**config.mk**
```make
export PLATFORM = asap7
export DESIGN_NAME = ahbl_mem_arb
export DESIGN_NICKNAME = d
export VERILOG_FILES = /design/src/rtl/ahbl_mem_arb.sv
export SDC_FILE = /design/constraint.sdc
export NUM_CORES = 1
export LEC_CHECK = 0
export BUFFER_PORTS_ARGS = -buffer_cell BUFx3_ASAP7_75t_R
export CORE_MARGIN = 0.75
export CORE_UTILIZATION = 30
export CORNER = BC
export DETAILED_ROUTE_END_ITERATION = 12
export SLEW_MARGIN = 20
export SYNTH_ARGS = -nofsm -noshare
export SYNTH_HDL_FRONTEND = slang
export SYNTH_SLANG_ARGS = --single-unit
```
**constraint.sdc**
```tcl
# times in ps, capacitances in fF
create_clock -name clk -period 190 [get_ports clk]
set_input_delay 38 -clock clk [delete_from_list [all_inputs] [get_ports clk]]
set_output_delay 38 -clock clk [all_outputs]
set_load 0.5 [all_outputs]
```
**src/rtl/ahbl_mem_arb.sv**
```systemverilog
// ahbl_mem_arb: two-master AHB-lite arbiter in front of one memory controller.
//
// Master 0 (instruction side) and master 1 (data side) share one slave port.
// An uncontended request goes out to the slave in the same cycle it appears.
// A request that is sampled but cannot be issued yet is held in a one-entry
// pending buffer for that master. That master's hready stays low until the
// request is issued.
//
// Ports
//   clk, rst                  clock; synchronous active-high reset
//   m{0,1}_htrans/haddr/      master address phase
//     hwrite/hsize
//   m{0,1}_hwdata             master write data (data phase)
//   m{0,1}_hready/hrdata/     per-master response
//     hresp
//   s_htrans/haddr/hwrite/    shared slave request
//     hsize/hwdata
//   s_hready/hrdata/hresp     slave response
//
// Parameter RR_EN: 1 = round-robin on ties, 0 = fixed priority (M0 wins).
module ahbl_mem_arb #(
  parameter bit RR_EN = 1'b1
) (
  input  logic        clk,
  input  logic        rst,
  input  logic [1:0]  m0_htrans,
  input  logic [31:0] m0_haddr,
  input  logic        m0_hwrite,
  input  logic [2:0]  m0_hsize,
  input  logic [31:0] m0_hwdata,
  output logic        m0_hready,
  output logic [31:0] m0_hrdata,
  output logic        m0_hresp,
  input  logic [1:0]  m1_htrans,
  input  logic [31:0] m1_haddr,
  input  logic        m1_hwrite,
  input  logic [2:0]  m1_hsize,
  input  logic [31:0] m1_hwdata,
  output logic        m1_hready,
  output logic [31:0] m1_hrdata,
  output logic        m1_hresp,
  output logic [1:0]  s_htrans,
  output logic [31:0] s_haddr,
  output logic        s_hwrite,
  output logic [2:0]  s_hsize,
  output logic [31:0] s_hwdata,
  input  logic        s_hready,
  input  logic [31:0] s_hrdata,
  input  logic        s_hresp
);

  typedef enum logic [1:0] {OWN_NONE = 2'd0, OWN_M0 = 2'd1, OWN_M1 = 2'd2} owner_e;

  localparam logic [1:0] HT_IDLE   = 2'b00;
  localparam logic [1:0] HT_NONSEQ = 2'b10;

  // Pending buffers: one entry per master.
  logic        r_p0_vld, r_p1_vld;
  logic [31:0] r_p0_addr, r_p1_addr;
  logic        r_p0_write, r_p1_write;
  logic [2:0]  r_p0_size, r_p1_size;

  owner_e      r_dp_owner, w_dp_owner_nxt;
  logic        r_last_grant;          // 0 = M0, 1 = M1

  logic        w_m0_live, w_m1_live;
  logic        w_c0, w_c1;
  logic        w_issue;
  logic        w_grant;               // 0 = M0, 1 = M1

  // Per-master ready. A pending master is held off. The data-phase owner
  // follows the slave. Everyone else is idle and ready.
  assign m0_hready = r_p0_vld ? 1'b0 : (r_dp_owner == OWN_M0) ? s_hready : 1'b1;
  assign m1_hready = r_p1_vld ? 1'b0 : (r_dp_owner == OWN_M1) ? s_hready : 1'b1;

  assign m0_hrdata = (r_dp_owner == OWN_M0) ? s_hrdata : 32'h0;
  assign m1_hrdata = (r_dp_owner == OWN_M1) ? s_hrdata : 32'h0;
  assign m0_hresp  = (r_dp_owner == OWN_M0) ? s_hresp  : 1'b0;
  assign m1_hresp  = (r_dp_owner == OWN_M1) ? s_hresp  : 1'b0;

  // htrans[1] set means NONSEQ/SEQ. It is only sampled while hready is high.
  assign w_m0_live = m0_htrans[1] & m0_hready;
  assign w_m1_live = m1_htrans[1] & m1_hready;

  assign w_c0 = r_p0_vld | w_m0_live;
  assign w_c1 = r_p1_vld | w_m1_live;

  // Reset gates the issue so that an in-flight request never reaches the slave.
  assign w_issue = ~rst & s_hready & (w_c0 | w_c1);

  always_comb begin
    w_grant = 1'b0;
    if (w_c0 && w_c1) begin
      if (RR_EN) w_grant = ~r_last_grant;
      else       w_grant = 1'b0;
    end else begin
      w_grant = ~w_c0;
    end
  end

  always_comb begin
    s_htrans = HT_IDLE;
    s_haddr  = 32'h0;
    s_hwrite = 1'b0;
    s_hsize  = 3'h0;
    if (w_issue) begin
      s_htrans = HT_NONSEQ;
      if (w_grant) begin
        s_haddr  = r_p1_vld ? r_p1_addr  : m1_haddr;
        s_hwrite = r_p1_vld ? r_p1_write : m1_hwrite;
        s_hsize  = r_p1_vld ? r_p1_size  : m1_hsize;
      end else begin
        s_haddr  = r_p0_vld ? r_p0_addr  : m0_haddr;
        s_hwrite = r_p0_vld ? r_p0_write : m0_hwrite;
        s_hsize  = r_p0_vld ? r_p0_size  : m0_hsize;
      end
    end
  end

  always_comb begin
    s_hwdata = 32'h0;
    case (r_dp_owner)
      OWN_M0:  s_hwdata = m0_hwdata;
      OWN_M1:  s_hwdata = m1_hwdata;
      default: s_hwdata = 32'h0;
    endcase
  end

  // Data-phase owner: it moves only when the slave completes the current
  // phase (s_hready=1).
  always_comb begin
    w_dp_owner_nxt = r_dp_owner;
    if (s_hready) begin
      if (w_issue) w_dp_owner_nxt = w_grant ? OWN_M1 : OWN_M0;
      else         w_dp_owner_nxt = OWN_NONE;
    end
  end

  always_ff @(posedge clk) begin
    if (rst) r_dp_owner <= OWN_NONE;
    else     r_dp_owner <= w_dp_owner_nxt;
  end

  always_ff @(posedge clk) begin
    if (rst) begin
      r_p0_vld     <= 1'b0;
      r_p0_addr    <= 32'h0;
      r_p0_write   <= 1'b0;
      r_p0_size    <= 3'h0;
      r_p1_vld     <= 1'b0;
      r_p1_addr    <= 32'h0;
      r_p1_write   <= 1'b0;
      r_p1_size    <= 3'h0;
      r_last_grant <= 1'b1;
    end else begin
      if (w_issue && !w_grant) begin
        r_p0_vld <= 1'b0;
      end else if (w_m0_live) begin
        r_p0_vld   <= 1'b1;
        r_p0_addr  <= m0_haddr;
        r_p0_write <= m0_hwrite;
        r_p0_size  <= m0_hsize;
      end
      if (w_issue && w_grant) begin
        r_p1_vld <= 1'b0;
      end else if (w_m1_live) begin
        r_p1_vld   <= 1'b1;
        r_p1_addr  <= m1_haddr;
        r_p1_write <= m1_hwrite;
        r_p1_size  <= m1_hsize;
      end
      if (w_issue) r_last_grant <= w_grant;
    end
  end

  // A live request must never be sampled over an occupied pending entry.
  always_ff @(posedge clk) begin
    if (!rst) begin
      assert (!(r_p0_vld && w_m0_live));
      assert (!(r_p1_vld && w_m1_live));
    end
  end

endmodule
```
==> flow_summary.toml, run 1 <==
[run_status]
status = "finished with violations"
violations = "setup timing"

[synth]
avgSynthCellArea_um2 = 0.122
yosys.area_share.adder_pct = 0
synth_compound_area_share_pct = 33.9
synth_xor_area_share_pct = 0
ys_seq_area_share_pct = 30.2
synth-simple-area-share_pct = 27.0
synth_cells = 611
syn_area_um2 = 74.3
ys_ff_latch = 77
synth_comb_area_leader = "compound AO/OA/AOI/OAI gates"
synth_cell_types = 26
synth_nets = 787
yosys_warnings = 1

[setup_path]
reg2reg_from = "r_dp_owner[0]"
worst-setup-path-type = "register to primary output"
arrival_ps = 222
cp-start-kind = "register"
ff2ff_path_depth = 9
required_ps = 152
startpoint = "r_dp_owner[0]"
cp_max_fo = 26
reg2reg_to = "r_p0_addr[21]"
reg2reg_slack_ps = -30
cp-end-kind = "primary output"

[pwr]
cellPowerDensity_nw_per_um2 = 18100
vdd_drop_max_uv = 7260
p_leak_nw = 85.9
totalPowerFinal_mw = 2.13

[global_route]
gr-total-overflow = 0
grt_usage_pct = 10.1
grt_max_degree = 47
grt_pass1_wl_mm = 3.85
first_global_vias = 7170

[die]
rows = 58
die_w_um = 17.2
pin_count = 314
die_y_um = 17.2
die-area_um2 = 297
start_util_pct = 30.2
core_um2 = 246

[layout]
area_growth_pct = 58.7
final_nets = 1142
utilization_pct = 47.9
num_antenna_cells = 0
drive_gt1_share_pct = 57.4

[timing]
min_period_ps = 260
hold_viol_final = 0
finalSetupViolations = 209
clock.fmax_mhz = 3840
period_share_pct = 137
final-max-slew-violation-count = 0
fin_skew_ps = 3.07
rsz0062_at_grt = "yes"
setup_tns_ps = -7877
timing.max_slew.rel_slack_pct = 75.8
fin_ws_ps = -70.4
tightest_slew_ps = 77.5

[detailed_routing]
via_per_inst = 7.02
route.detailed.drc = 0
drt_iter0_markers = 191
ant_nets = 0
vias = 7633
wirelength_mm = 2.57
wl_per_cell_um = 2.37
first_pass_iters = 4

[placement]
dp_hpwl_mm = 1.74
numPortBuffers = 310
finalWeightedCongestion = 0.534

[clock_tree]
cts_buffers = 9
clock_sinks = 77
insertion_delay_ps = 48
cts_tree = "done"
cts.clk_slew.worst_paths_ps = 20
htree_levels = 3
clock-root-buffer = "BUFx4"
hold_buffers = 0
clockBufferDepth = 2

[run]
maxCapViolCount = 0

[min_path]
whs_endpoint = "r_p1_addr[5]"
hold_path.class = "primary input to register"
hold_start = "m1_haddr[5]"
hold_depth = 2
## state kept, by name, indices dropped and copies added (netlist names)
signal and flops:
r_p1_write 1, r_p0_vld 1, r_p0_write 1, r_p0_addr 32, r_dp_owner 2, r_p1_addr 32
r_p0_size 3, r_p1_vld 1, r_p1_size 3, r_last_grant 1
## worst max-delay path: stages, from the launching register on
cell	delay, ps
DFFHQNx1	47
NOR2x2	10
AO21x1	18
AND2x4	14
AOI211x1	15
BUFx6f	19
AO22x1	25
BUFx3	13
## synthesized netlist by cell type (all sizes together)
master	n	area [um^2]
TIELO	1	0.0437
NAND2	76	6.65
NOR3	1	0.160
AND4	1	0.102
AOI211	2	0.350
AO211	1	0.233
OA211	71	8.28
NOR2	74	6.47
OA21	2	0.204
AND3	67	5.86
AO32	1	0.117
AO31	1	0.233
AND2	7	0.729
DFFHQN	77	22.5
BUF	70	5.99
INV	12	0.598
AO21	78	6.82
AO221	1	0.146
AO22	67	8.79
OR3	1	0.0875
## area by class of cell
cell class | instances | area, um^2
fillers | 1312 | 128
tie cells | 1 | 0.0437
clock buffers | 15 | 2.61
multi-input cells | 452 | 46.2
repair buffers | 413 | 42.5
well taps | 116 | 3.38
inverters | 12 | 0.671
clock inverters | 1 | 0.117
flip-flops and latches | 77 | 22.5
## kinds of logic after synthesis
logic type,after synthesis
buffers and inverters,82
AOI/OAI and AO/OA,224
other,1
and+or+nand+nor,227
DFF,77
## layer usage
layer  share of wire (%)  global-route usage (%)  wire length, um
M6                     0                       0                0
M2                    37                    22.1              951
M4                    11                    3.86              292
M7                     0                       0                0
M3                    45                    19.5             1160
M5                   6.6                    4.09              170
## worst max-delay path by stage
stage / to / depth (start not counted)
2_1_floorplan: s_haddr[21] / 8
3_3_place_gp: s_haddr[3] / 7
3_5_place_dp: s_hsize[0] / 8
4_1_cts: s_hsize[0] / 7
5_1_grt: s_hwrite / 7
6_report: s_haddr[0] / 7
## report_power, final
| group | internal [mW] | switching [mW] |
|---|---|---|
| registers | 0.688 | 0.0509 |
| clock network | 0.376 | 0.240 |
| logic | 0.477 | 0.299 |
| total | 1.54 | 0.590 |
## metrics by stage
stage / instances / hold WS [ps] / instance area (um^2) / worst slack, ps
6_report: 1087 / 7.16 / 118 / -70.4
5_1_grt: 1087 / 3.51 / 118 / -77.8
4_1_cts: 1079 / 4.93 / 116 / -64.8
3_5_place_dp: 1021 / 51.3 / 105 / -15.5
3_3_place_gp: 1021 / 50.3 / 105 / -15.3
2_1_floorplan: 611 / 33.3 / 74.5 / -3.84
## timing repair
| item | CTS | global route |
|---|---|---|
| cloned | 25 | 4 |
| setup buffers | 18 | 8 |
| pin swaps | 21 | 9 |
| setup endpoints to repair | 162 | 209 |
| gates resized for setup | 122 | 30 |
| endpoints found under the hold margin | 0 | 0 |
## cell usage in the layout, fill, tap and decap left out, types with 2 or more instances in the layout
cell / n
AO221x2: 2
BUFx12f: 21
OA21x2: 2
NAND2x1: 73
BUFx24: 3
AOI211x1: 2
INVx2: 2
BUFx6f: 42
AND3x1: 67
BUFx4: 11
NAND2x2: 3
AO22x1: 33
BUFx2: 5
AND2x4: 3
AO21x1: 78
OA211x2: 71
DFFHQNx1: 75
NOR2x1: 73
AND2x2: 4
BUFx3: 340
DFFHQNx2: 2
AO22x2: 34
BUFx4f: 4
INVx1: 8
INVx6: 2
No activity file was read; power rests on OpenSTA's default activity.
==> run 2, diff against run 1 <==
clock period = 311 ps   (was 190 ps; I/O delays follow)
==> flow_summary.toml, run 2 (same netlist as run 1, synthesis figures left out) <==
[run_status]
status = "completed"

[timing]
whs_ps = 22.4
clock.fmax_mhz = 3290
fin_skew_ps = 2.26
tightest_slew_ps = 142
timing.max_slew.rel_slack_pct = 55.6
rsz0062_at_grt = "no"
hold_viol_final = 0
setup_tns_ps = 0
final-max-slew-violation-count = 0
period_share_pct = 97.8
finalSetupViolations = 0
min_period_ps = 304

[setup_path]
arrival_ps = 242
cp-start-kind = "register"
required_ps = 249
startpoint = "r_p1_vld"
worst-setup-path-type = "register to primary output"
cp_max_fo = 53
cp-end-kind = "primary output"
reg2reg_from = "r_dp_owner[1]"

[min_path]
hold_start = "rst"
hold_path.class = "primary input to register"

[detailed_routing]
first_pass_iters = 3
via_per_inst = 6.81
route.detailed.drc = 0
wl_per_cell_um = 2.14
drt_iter0_markers = 135
vias = 6887
wirelength_mm = 2.17
ant_nets = 0

[layout]
largest_registers = "r_p0_addr: 32 flops, r_p1_addr: 32 flops"
drive_gt1_share_pct = 49.4
final_nets = 1066
num_antenna_cells = 0
final_common_cell = "BUFx3"
final_cell_mix = "BUFx3 (330), AO21x1 (78), NAND2x1 (76)"
utilization_pct = 42.1
nFillCells = 1230
area_growth_pct = 39.5

[die]
die_y_um = 17.2
core_um2 = 246
pin_count = 314
die-area_um2 = 297
start_util_pct = 30.2
rows = 58
die_w_um = 17.2

[placement]
finalWeightedCongestion = 0.520
dp_hpwl_mm = 1.63
numPortBuffers = 310

[pwr]
pwr-share-comb_pct = 33.8
clkPwrFrac_pct = 25.0
p_leak_nw = 67.2
vdd_drop_max_uv = 3480
switching_power_mw = 0.328
seqPwrFrac_pct = 41.2
switching_share_pct = 29.9
cellPowerDensity_nw_per_um2 = 10600
internal_power_mw = 0.769

[global_route]
grt_usage_pct = 8.56
grt_max_degree = 54
gr-total-overflow = 0
grt_pass1_wl_mm = 3.33
first_global_vias = 6422

[clock_tree]
insertion_delay_ps = 47
cts_buffers = 9
cts_tree = "done"
htree_levels = 3
clock-root-buffer = "BUFx4"
clockBufferDepth = 2
clock_sinks = 77
cts.clk_slew.worst_paths_ps = 18

[run]
maxCapViolCount = 0
run 2: cell types whose count changed in the layout (fill, tap and decap cells not counted), moves of 10 or more:
cell	delta
BUFx3	-10
AO22x2	-34
BUFx6f	-34
AO22x1	+34
BUFx12f	-21
run 2: per-layer routing:
metal / up-vias / wire (um) / track usage, %
M3: 448 / 924 / 15.6
M2: 3543 / 884 / 19.7
M7: - / 0 / 0
M6: 0 / 0 / 0
M5: 0 / 117 / 3.32
M4: 145 / 240 / 3.54
M1: 2751 / - / -
run 2: final cells by class:
class                   count  area, um^2  area share, %
tie cells                   1      0.0437         0.0422
multi-input cells         451        45.3           43.6
flip-flops and latches     77        22.5           21.7
clock inverters             4       0.335          0.323
clock buffers              12        1.55           1.49
inverters                  12       0.598          0.576
repair buffers            338        30.0           29.0
well taps                 116        3.38           3.26
run 2: path summary, 6_finish.rpt:
path	end	slack, ps	cells after the start
worst min register to register	r_p1_addr[5]	57	2
worst max-delay path	s_haddr[1]	7	5
worst min-delay path	r_p1_vld	22	2
worst max register to register	r_p0_addr[8]	66	6
run 2: through the flow:
stage          worst slack, ps  power (mW)  instances  area (um^2)
2_1_floorplan             79.2       0.698        611         74.3
3_3_place_gp              36.0       0.834        991          101
3_5_place_dp              36.3       0.834        991          101
4_1_cts                   4.71        1.10       1007          103
5_1_grt                   1.48        1.13       1011          104
6_report                  6.90        1.10       1011          104
run 2: power by group through the flow:
stage | Clock [mW] | Sequential [mW] | Combinational (mW)
2_1_floorplan | 0 | 0.462 | 0.236
3_3_place_gp | 0 | 0.467 | 0.367
3_5_place_dp | 0 | 0.467 | 0.367
4_1_cts | 0.281 | 0.454 | 0.368
5_1_grt | 0.292 | 0.453 | 0.389
6_report | 0.275 | 0.452 | 0.370
run 2: what timing repair did:
action                     CTS  global route
setup buffers                0             4
resized for setup            1             0
setup endpoints to repair    1            16
hold buffers                 0             0
run 2: critical path, cell delays in order, from the launching register on:
cell,delay (ps)
DFFHQNx2,53
BUFx6f,23
NOR2x1,22
AO21x1,19
AO22x1,20
BUFx3,13
